$ cat src/rtl/serial_addsub.sv
// rtl/serial_addsub.sv - bit-serial adder/subtractor, one bit per clock, LSB first
module serial_addsub #(
  parameter int WIDTH = 8
) (
  input  logic             clk,
  input  logic             reset,
  input  logic             start,
  input  logic             sub,
  input  logic [WIDTH-1:0] a,
  input  logic [WIDTH-1:0] b,
  output logic             busy,
  output logic             done,
  output logic [WIDTH-1:0] sum,
  output logic             c_out,
  output logic             overflow
);

  // Counter must hold values up to WIDTH-1 without wrapping.
  localparam int CW = (WIDTH < 2) ? 1 : $clog2(WIDTH + 1);
  localparam logic [CW-1:0] LAST = CW'(WIDTH - 1);

  typedef enum logic {
    IDLE = 1'b0,
    RUN  = 1'b1
  } state_t;

  state_t           r_state;
  state_t           w_state_next;
  logic             w_accept;
  logic             w_last;

  // The A register doubles as the working result register: each consumed
  // operand bit leaves at the LSB while the new sum bit enters at the MSB,
  // so after WIDTH shifts it holds the complete result.
  logic [WIDTH-1:0] r_a;
  logic [WIDTH-1:0] r_b;
  logic [WIDTH-1:0] w_a_next;
  logic             r_carry;
  logic [CW-1:0]    r_cnt;
  logic             w_s;
  logic             w_carry_next;

  logic             r_done;
  logic [WIDTH-1:0] r_sum;
  logic             r_c_out;
  logic             r_overflow;

  // Single full-adder cell on the current LSBs.
  assign w_s          = r_a[0] ^ r_b[0] ^ r_carry;
  assign w_carry_next = (r_a[0] & r_b[0]) | (r_carry & (r_a[0] ^ r_b[0]));

  generate
    if (WIDTH == 1) begin : g_w1
      assign w_a_next = w_s;
    end else begin : g_wn
      assign w_a_next = {w_s, r_a[WIDTH-1:1]};
    end
  endgenerate

  // State register.
  always_ff @(posedge clk) begin
    if (reset) r_state <= IDLE;
    else       r_state <= w_state_next;
  end

  // Next-state logic plus accept/last-bit strobes.
  always_comb begin
    w_state_next = r_state;
    w_accept     = 1'b0;
    w_last       = 1'b0;
    case (r_state)
      IDLE: begin
        if (start) begin
          w_accept     = 1'b1;
          w_state_next = RUN;
        end
      end
      RUN: begin
        if (r_cnt == LAST) begin
          w_last       = 1'b1;
          w_state_next = IDLE;
        end
      end
      default: w_state_next = IDLE;
    endcase
  end

  // Operand load, per-bit shift, and result capture on the final bit.
  always_ff @(posedge clk) begin
    if (reset) begin
      r_a        <= '0;
      r_b        <= '0;
      r_carry    <= 1'b0;
      r_cnt      <= '0;
      r_done     <= 1'b0;
      r_sum      <= '0;
      r_c_out    <= 1'b0;
      r_overflow <= 1'b0;
    end else begin
      r_done <= w_last;
      if (w_accept) begin
        r_a     <= a;
        r_b     <= b ^ {WIDTH{sub}};
        r_carry <= sub;
        r_cnt   <= '0;
      end else if (r_state == RUN) begin
        r_a     <= w_a_next;
        r_b     <= r_b >> 1;
        r_carry <= w_carry_next;
        r_cnt   <= r_cnt + 1'b1;
        if (w_last) begin
          // r_carry is the carry into the MSB at this point.
          r_sum      <= w_a_next;
          r_c_out    <= w_carry_next;
          r_overflow <= r_carry ^ w_carry_next;
        end
      end
    end
  end

  assign busy     = (r_state == RUN);
  assign done     = r_done;
  assign sum      = r_sum;
  assign c_out    = r_c_out;
  assign overflow = r_overflow;

endmodule

$ cat config.mk
export PLATFORM = asap7
export DESIGN_NAME = serial_addsub
export DESIGN_NICKNAME = d
export VERILOG_FILES = /design/src/rtl/serial_addsub.sv
export SDC_FILE = /design/constraint.sdc
export NUM_CORES = 1
export LEC_CHECK = 0
export ABC_AREA = 1
export BUFFER_PORTS_ARGS = -buffer_cell BUFx2_ASAP7_75t_R
export CORE_MARGIN = 1
export CORE_UTILIZATION = 35
export CORNER = TC
export CTS_CLUSTER_SIZE = 20
export DETAILED_ROUTE_END_ITERATION = 16
export HOLD_SLACK_MARGIN = 3.0
export PLACE_DENSITY = 0.68
export SLEW_MARGIN = 20
export SYNTH_ARGS = -nofsm -noshare
export SYNTH_HDL_FRONTEND = slang
export SYNTH_SLANG_ARGS = --single-unit
$ cat constraint.sdc
# times in ps, capacitances in fF
create_clock -name clk -period 390 [get_ports clk]
set_input_delay 19.5 -clock clk [delete_from_list [all_inputs] [get_ports clk]]
set_output_delay 19.5 -clock clk [all_outputs]
set_load 0.5 [all_outputs]
==> results of run 1 <==
[final cells by class]
type,count,area [sq um]
Tap cell,60,1.75
Inverter,32,1.41
Clock buffer,7,0.554
Fill cell,359,37.6
Multi-Input combinational cell,107,12.5
Timing Repair Buffer,48,3.51
Sequential cell,33,9.62
[metrics by stage]
| stage | hold slack (ps) | instances |
|---|---|---|
| final | 6.99 | 287 |
| after global routing | 5.79 | 287 |
| after CTS | 3.03 | 284 |
| after detailed placement | 44.7 | 264 |
| after global placement | 44.4 | 264 |
| after floorplan | 25.8 | 181 |
[power by group through the flow]
stage	clock (W)	combinational, W	sequential (W)
floorplan	0	0.0000263	0.000111
global placement	0	0.0000306	0.000112
detailed placement	0	0.0000307	0.000112
CTS	0.0000531	0.0000330	0.000108
global route	0.0000565	0.0000351	0.000108
finish	0.0000523	0.0000331	0.000108
[worst reg2reg max path: cells and delay by family, from the launching register on]
family          cells  stage delay (ps)
compound gates      1               12
flops               1              105
simple gates        4              171
[state kept, by name, summed over array words and instances (netlist names), 4 cells and up]
| name | flops |
|---|---|
| r_cnt | 4 |
| sum | 8 |
| r_b | 8 |
| r_a | 8 |
[cell usage in the layout (no fill, tap or decap), types with 2 or more instances in the layout]
cell type	n
BUFx2	53
DFFHQNx1	33
INVx1	31
NAND2x1	21
AOI21x1	20
AND2x2	10
OAI21x1	10
AOI22x1	9
XOR2x2	9
OA21x2	9
OAI22x1	7
NOR2x2	3
NOR2x1	2
AO21x1	2
AND3x1	2
[worst max path at each step]
stage               slack, ps        to  depth (start not counted)
detailed placement        101     c_out                          5
global route               80    sum[1]                          5
CTS                        96    sum[1]                          5
global placement          103     c_out                          5
finish                     98    sum[3]                          5
floorplan                 184  r_cnt[2]                          5
[what timing repair did]
action                                 in CTS  in global routing
setup endpoints to repair                   0                  0
endpoints found under the hold margin       8                  3
hold buffers                               13                  3
[per-layer routing]
layer | vias to the layer above | track usage | wire (um)
M5 | 0 | 0.0315 | 31
M3 | 58 | 0.0815 | 164
M6 | 0 | 0 | 0
M4 | 26 | 0.0153 | 20
M2 | 820 | 0.106 | 164
M1 | 668 | - | -
M7 | - | 0 | 0
[synthesized netlist by cell type (all sizes together)]
cell and n:
AND2 10, AND3 2, AO21 2, AOI21 20, AOI22 9, BUF 9, DFFHQN 33, FA 1
INV 32, NAND2 21, NAND3 1, NOR2 5, OA21 9, OA211 1, OAI21 10, OAI22 7
XOR2 9
[cells by family after synthesis]
| family | after synthesis | share of synthesized area |
|---|---|---|
| compound gates | 58 | 0.289 |
| xor+xnor | 9 | 0.0593 |
| fa+ha+maj | 1 | 0.00838 |
| buf+inv | 41 | 0.0922 |
| flops | 33 | 0.395 |
| simple gates | 39 | 0.156 |
==> key figures, run 1 <==
Global route
  • Gr usage total: 0.0473
  • Number of global-route vias before repair: around 1500
  • First-pass GRT wire length: 660 um
  • Largest net degree at the start of global routing: 22
  • GR Overflow Total: 0

Worst setup path
  • R2r endpoint: sum[3]
  • Buf+Inv Stages, Crit Path: 0
  • Crit path required time: 435 ps
  • Critical-path top delay cell: DFFHQNx1
  • Crit path top cell by count: NOR2x2
  • R2R depth: 5
  • R2R setup slack: just under 100 ps
  • CP Capture Type: register
  • CP Class: reg2reg
  • FF-to-FF Start: busy
  • Max incr delay on CP: ~110 ps
  • Startpoint Class: register
  • Worst Path Arrival: roughly 340 ps
  • CP startpoint: busy
  • Crit-path max FO: 14
  • Delay-heaviest family, CP: simple AND/OR/NAND/NOR gates
  • CP cell instances: NOR2x2 -> NAND3x2 -> NOR2x2 -> NAND2x1 -> AOI21x1

Floorplanning
  • Starting Density: 0.364
  • Ports: 32
  • DIE HEIGHT: ~10 um
  • Core ar.: around 67 sq um
  • Die ar.: roughly 110 sq um
  • Horiz. Die Dim: a little over 10 um
  • Site row count: 30

Pwr
  • Switching share of total power: 0.271
  • Reg power frac: 0.558
  • Pleak: about 24 nW
  • Combinational Power Share: 0.171
  • P_int: approximately 0.00014 W
  • Net load switching power: 0.0000525 W
  • Clk network pwr share: 0.270
  • Peak supply drop: ~1.6 mV
  • Post-route total power: about 0.00019 W
  • Cell Pwr Density: around 6600 nW/um^2

Synth
  • Sequential area share after synthesis: 0.395
  • Area fraction of the dominant cell type after synthesis: 0.395
  • Largest cells by area after synthesis: DFFHQNx1 40%, AOI21x1 9.6%, NAND2x1 7.5%, XOR2x2 5.9%, INVx1 5.6%
  • Yosys cell types: 21
  • Synth Area per Inst: 0.135 sq um
  • Ys Warns: 1
  • Mapped Area: between 20 and 25 sq um
  • Top cell type by total area after synthesis: DFFHQNx1
  • Post-Syn Instances: about 180
  • Number of synthesized register bits: 33
  • Synthesized net count: between 200 and 250

Cells and area
  • P&R area growth vs syn: 20.5%
  • Final instance area: roughly 30 sq um
  • Final nets: roughly 250
  • Fraction of layout cells with a size suffix above 1: 0.392
  • Number of diodes: 0
  • Final core occ: 0.438

Placement
  • Post-place setup slack: about 100 ps
  • Routability Congestion: between 0.4 and 0.5
  • Port Buf Inserts: 31
  • Post-DP HPWL: 286 um
  • DP Area: roughly 28 sq um

Drt
  • Total iterations of the first detailed-routing run: 2
  • Drt wl/cell: between 1 and 1.5 um
  • Routed Antenna Nets: 0
  • Vias post-DR: 1572
  • Initial drt markers: 21
  • DRC Markers: 0
  • Total Wirelength: roughly 380 um
  • Detail-routed via count per cell: approximately 5.5

Timing
  • Max Freq: approximately 3400 MHz
  • Max_slew headroom: 0.504
  • Slew @ Worst Pin: roughly 160 ps
  • Post-Route Setup TNS: 0 ps
  • Final setup vio count: 0
  • Hold Fails Final Rpt: 0
  • Final Cycle Share: 0.750
  • Tmin final: about 300 ps
  • Slew Limit Fails: 0
  • Final setup margin: 97.5 ps
  • RSZ-0062 raised after global routing: false
  • Clock Skews: between 3 and 4 ps

Worst hold path
  • Hold path depth: 3
  • Hold crit path type: in2reg
  • Min-delay src: sub
  • Hold path endpoint: r_carry

CTS
  • Worst skew pair latency: about 50 ps
  • H-tree depth: 2
  • Max Buffers Root-to-Sink: 2
  • CTS tree: built
  • Post-CTS Resized: 0
  • Clock root cell: BUFx2
  • CTS Buf Count: 5
  • Clock sinks: 33
  • Post-CTS Setup Repair Bufs: 0
  • Worst-path clk slew: about 29 ps

Status
  • Outcome: finished, final reports clean

Run
  • Max-Cap Viols: 0
No activity file was read; power rests on OpenSTA's default activity.
==> run 2: changes to the inputs <==
--- a/config.mk
+++ b/config.mk
@@ -13,7 +13,7 @@
 export CTS_CLUSTER_SIZE = 20
 export DETAILED_ROUTE_END_ITERATION = 16
 export HOLD_SLACK_MARGIN = 3.0
-export PLACE_DENSITY = 0.68
+export PLACE_DENSITY = 0.7
 export SLEW_MARGIN = 20
 export SYNTH_ARGS = -nofsm -noshare
 export SYNTH_HDL_FRONTEND = slang
==> constraint.sdc (replaced) <==
# times in ps, capacitances in fF
create_clock -name clk -period 260 [get_ports clk]
set_input_delay 13 -clock clk [delete_from_list [all_inputs] [get_ports clk]]
set_output_delay 13 -clock clk [all_outputs]
set_load 0.5 [all_outputs]
==> key figures, run 2 (synthesized netlist as in run 1, its figures left out) <==
Status
  • Outcome: finished, final reports clean

Global route
  • Number of global-route vias before repair: ~1600
  • First-pass GRT wire length: ~680 um
  • GR Overflow Total: 0
  • Gr usage total: 0.0478
  • Largest net degree at the start of global routing: 20

Drt
  • Vias post-DR: roughly 1600
  • Drt wl/cell: between 1 and 1.5 um
  • Detail-routed via count per cell: ~5.4
  • M3 Wirelength: about 180 um
  • M4 routed WL: about 18 um
  • Routed Antenna Nets: 0
  • DRC Markers: 0
  • Total Wirelength: between 300 and 400 um
  • Total iterations of the first detailed-routing run: 2
  • Initial drt markers: 19
  • Routed M2 length: around 160 um

CTS
  • Max Buffers Root-to-Sink: 2
  • Worst skew pair latency: about 50 ps
  • Post-CTS Setup Repair Bufs: 0
  • Clock root cell: BUFx2
  • Post-CTS Hold Buffers: 18
  • Post-CTS Resized: 0
  • CTS Buf Count: 5
  • H-tree depth: 2
  • Clock sinks: 33
  • Worst-path clk slew: 29 ps
  • CTS tree: built

Cells and area
  • Number of diodes: 0
  • Commonest non-fill, non-tap cells in the layout: 55 x BUFx2, 33 x DFFHQNx1, 31 x INVx1
  • Filler cell count in the final layout: roughly 360
  • P&R area growth vs syn: 23.2%
  • Most common cell after layout, fill and taps aside: BUFx2
  • Fraction of layout cells with a size suffix above 1: 0.413
  • Final nets: 256

Placement
  • Post-DP HPWL: roughly 290 um
  • Port Buf Inserts: 31
  • Post-place setup slack: slightly below 50 ps
  • Routability Congestion: between 0.5 and 0.6

Pwr
  • Peak supply drop: 2.02 mV
  • Pleak: 25.2 nW
  • Cell Pwr Density: 9700 nW/um^2

Timing
  • Final Cycle Share: 0.910
  • RSZ-0062 raised after global routing: false
  • Hold Fails Final Rpt: 0
  • Slew @ Worst Pin: 83.3 ps
  • Clock Skews: between 3 and 4 ps
  • Final setup margin: roughly 23 ps
  • Final setup vio count: 0
  • Max Freq: 4230 MHz
  • Post-Route Setup TNS: 0 ps
  • Tmin final: 237 ps
  • Slew Limit Fails: 0
  • Max_slew headroom: 0.740

Worst setup path
  • FF-to-FF Start: busy
  • R2R setup slack: 46 ps
  • Startpoint Class: register
  • Worst Path Arrival: roughly 220 ps
  • CP cell instances: INVx1 -> BUFx3 -> BUFx2
  • CP Class: reg2out
  • Max incr delay on CP: around 76 ps
  • Critical-path top delay cell: DFFHQNx1
  • R2r endpoint: sum[3]
  • R2R depth: 5
  • Crit path required time: 247 ps
  • CP Capture Type: output port
  • Crit-path max FO: 10

Floorplanning
  • Core ar.: 66.9 sq um
  • Starting Density: 0.364
  • DIE HEIGHT: between 10 and 15 um
  • Site row count: 30
  • Horiz. Die Dim: 10.3 um
  • Die ar.: 107 sq um
  • Ports: 32

Run
  • Max-Cap Viols: 0

Worst hold path
  • Hold crit path type: in2reg
  • Hold path endpoint: r_cnt[0]
  • Min-delay src: reset
  • Hold path depth: 4
==> run 2: cell types whose count changed in the layout (fill, tap and decap cells not counted) <==
cell,change
BUFx2,+2
BUFx3,+6
==> run 2: through the flow <==
step	total power (W)	instances	util	instance area [sq um]	hold WS, ps
floorplan	0.000206	181	-	24.3	19.3
global placement	0.000216	270	0.420	28.1	37.9
detailed placement	0.000216	270	0.420	28.1	38.0
CTS	0.000293	295	0.448	30.0	11.8
global route	0.000300	295	0.448	30.0	11.4
finish	0.000291	295	0.448	30.0	12.8
==> run 2: per-layer routing <==
layer | GRT usage | up-vias | part of all wire
M6 | 0 | 0 | 0
M1 | - | 683 | -
M4 | 0.0153 | 24 | 0.047
M7 | 0 | - | 0
M5 | 0.0269 | 0 | 0.065
M3 | 0.0892 | 51 | 0.46
M2 | 0.104 | 834 | 0.42
==> run 2: cell type report <==
class	count	area, sq um	share of cell area
inverters	32	1.41	0.0471
clock buffers	7	0.554	0.0185
repair buffers	56	4.18	0.139
flip-flops and latches	33	9.62	0.321
well taps	60	1.75	0.0583
multi-input cells	107	12.5	0.416
==> run 2: report_power, final <==
part | internal, W | leakage (nW) | switching, W
Combinational | 0.0000258 | 17.3 | 0.0000270
Clock | 0.0000304 | 0.546 | 0.0000466
Sequential | 0.000157 | 7.32 | 0.00000430
Total | 0.000213 | 25.2 | 0.0000779
==> run 2: worst max-delay path by stage <==
stage,from,to,slack (ps),depth (start not counted)
after detailed placement,busy,sum[6],48,5
final,busy,busy,23,3
after global routing,busy,busy,15,3
after global placement,busy,sum[4],51,5
after CTS,busy,busy,21,3
after floorplan,busy,r_cnt[2],54,5
==> run 2: worst max-delay path, delay by kind of cell, from the launching register on <==
kind                   cells  cell delay, ps
buffers and inverters      3              95
DFF                        1              76
==> run 3: changes to the inputs <==
--- a/config.mk
+++ b/config.mk
@@ -13,7 +13,7 @@
 export CTS_CLUSTER_SIZE = 20
 export DETAILED_ROUTE_END_ITERATION = 16
 export HOLD_SLACK_MARGIN = 3.0
-export PLACE_DENSITY = 0.7
+export PLACE_DENSITY = 0.55
 export SLEW_MARGIN = 20
 export SYNTH_ARGS = -nofsm -noshare
 export SYNTH_HDL_FRONTEND = slang
==> key figures, run 3 (synthesized netlist as in run 1, its figures left out) <==
Worst setup path
  • CP Class: reg2out
  • Startpoint Class: register
  • Worst Path Arrival: ~230 ps
  • Crit path required time: between 200 and 250 ps
  • CP Capture Type: output port
  • Crit-path max FO: 10
  • CP startpoint: busy
  • R2R depth: 6
  • FF-to-FF Start: busy

Cells and area
  • Final nets: around 260
  • Commonest non-fill, non-tap cells in the layout: 57 x BUFx2, 33 x DFFHQNx1, 31 x INVx1
  • Multi-input logic area: around 12 sq um
  • P&R area growth vs syn: 24.1%
  • Register area: a little under 10 sq um
  • Number of diodes: 0
  • Most common cell after layout, fill and taps aside: BUFx2
  • Filler cell count in the final layout: ~360
  • Fraction of layout cells with a size suffix above 1: 0.420
  • Final core occ: 0.451

Floorplanning
  • Ports: 32
  • Die ar.: roughly 110 sq um
  • Horiz. Die Dim: approximately 10 um
  • Starting Density: 0.364
  • DIE HEIGHT: around 10 um
  • Core ar.: approximately 67 sq um
  • Site row count: 30

Run
  • Max-Cap Viols: 0

Global route
  • GR Overflow Total: 0
  • Number of global-route vias before repair: around 1600
  • Gr usage total: 0.0537
  • First-pass GRT wire length: slightly above 700 um
  • Largest net degree at the start of global routing: 20

Drt
  • Initial drt markers: 2
  • Detail-routed via count per cell: 5.33
  • Vias post-DR: ~1600
  • Total Wirelength: 425 um
  • DRC Markers: 0
  • Drt wl/cell: roughly 1.4 um
  • Total iterations of the first detailed-routing run: 2
  • Routed Antenna Nets: 0

Worst hold path
  • Hold crit path type: in2reg
  • Hold path depth: 5
  • Min-delay src: a[1]

Pwr
  • Cell Pwr Density: about 10000 nW/um^2
  • Pleak: around 25 nW
  • Peak supply drop: around 1.9 mV

Timing
  • Slew @ Worst Pin: ~90 ps
  • Max_slew headroom: 0.719
  • WHS: roughly 13 ps
  • Clock Skews: just under 4 ps
  • Post-Route Setup TNS: 0 ps
  • Slew Limit Fails: 0
  • RSZ-0062 raised after global routing: false
  • Max Freq: just over 4000 MHz
  • Final setup vio count: 0
  • Tmin final: approximately 240 ps
  • Hold Fails Final Rpt: 0
  • Final Cycle Share: 0.935

Placement
  • Post-DP HPWL: a little over 300 um
  • Routability Congestion: 0.529
  • Port Buf Inserts: 31

CTS
  • Post-CTS Resized: 0
  • Worst-path clk slew: about 30 ps
  • Clock root cell: BUFx2
  • H-tree depth: 2
  • CTS tree: built
  • Worst skew pair latency: roughly 50 ps
  • Clock sinks: 33
  • Max Buffers Root-to-Sink: 2
  • CTS Buf Count: 5

Status
  • Outcome: finished, final reports clean
run 3: cell count changes in the layout (fill, tap and decap cells not counted), sizes merged:
cell  previous run  this run
BUF             63        66
run 3: worst paths after layout:
kind	endpoint	slack, ps
max reg2reg	sum[0]	36
min reg2reg	sum[1]	62
min	r_a[1]	13
max	busy	17
run 3: critical path, cell delays in order, from the launching register on:
cell and delay [ps]:
DFFHQNx1 62, BUFx3 31, INVx1 21, BUFx3 38, BUFx2 26
run 3: metrics by stage:
stage / instances / area [sq um] / setup WS (ps) / power (W)
after floorplan: 181 / 24.3 / 53.5 / 0.000206
after global placement: 271 / 28.2 / 39.9 / 0.000217
after detailed placement: 271 / 28.2 / 36.5 / 0.000217
after CTS: 297 / 30.1 / 3.29 / 0.000296
after global routing: 298 / 30.2 / 5.15 / 0.000304
final: 298 / 30.2 / 16.9 / 0.000294
run 3: power by group:
group | switching, W | internal [W]
Clock | 0.0000484 | 0.0000308
Sequential | 0.00000393 | 0.000157
Combinational | 0.0000276 | 0.0000265
run 3: cell type report:
cell class / instances / share of cell area
repair buffers: 58 / 0.144
flip-flops and latches: 33 / 0.319
well taps: 60 / 0.0579
multi-input cells: 107 / 0.413
clock buffers: 8 / 0.0193
inverters: 32 / 0.0468
run 3: timing repair:
item / CTS / global route
hold buffers: 18 / 0
setup endpoints to repair: 0 / 1
setup buffers: 0 / 1
endpoints found under the hold margin: 12 / 0
run 3: routing by layer:
metal / part of all wire / global-route usage / wire [um]
M2: 0.43 / 0.119 / 181
M3: 0.45 / 0.0947 / 190
M4: 0.064 / 0.0217 / 27
M5: 0.061 / 0.0288 / 26
M6: 0 / 0 / 0
M7: 0 / 0 / 0
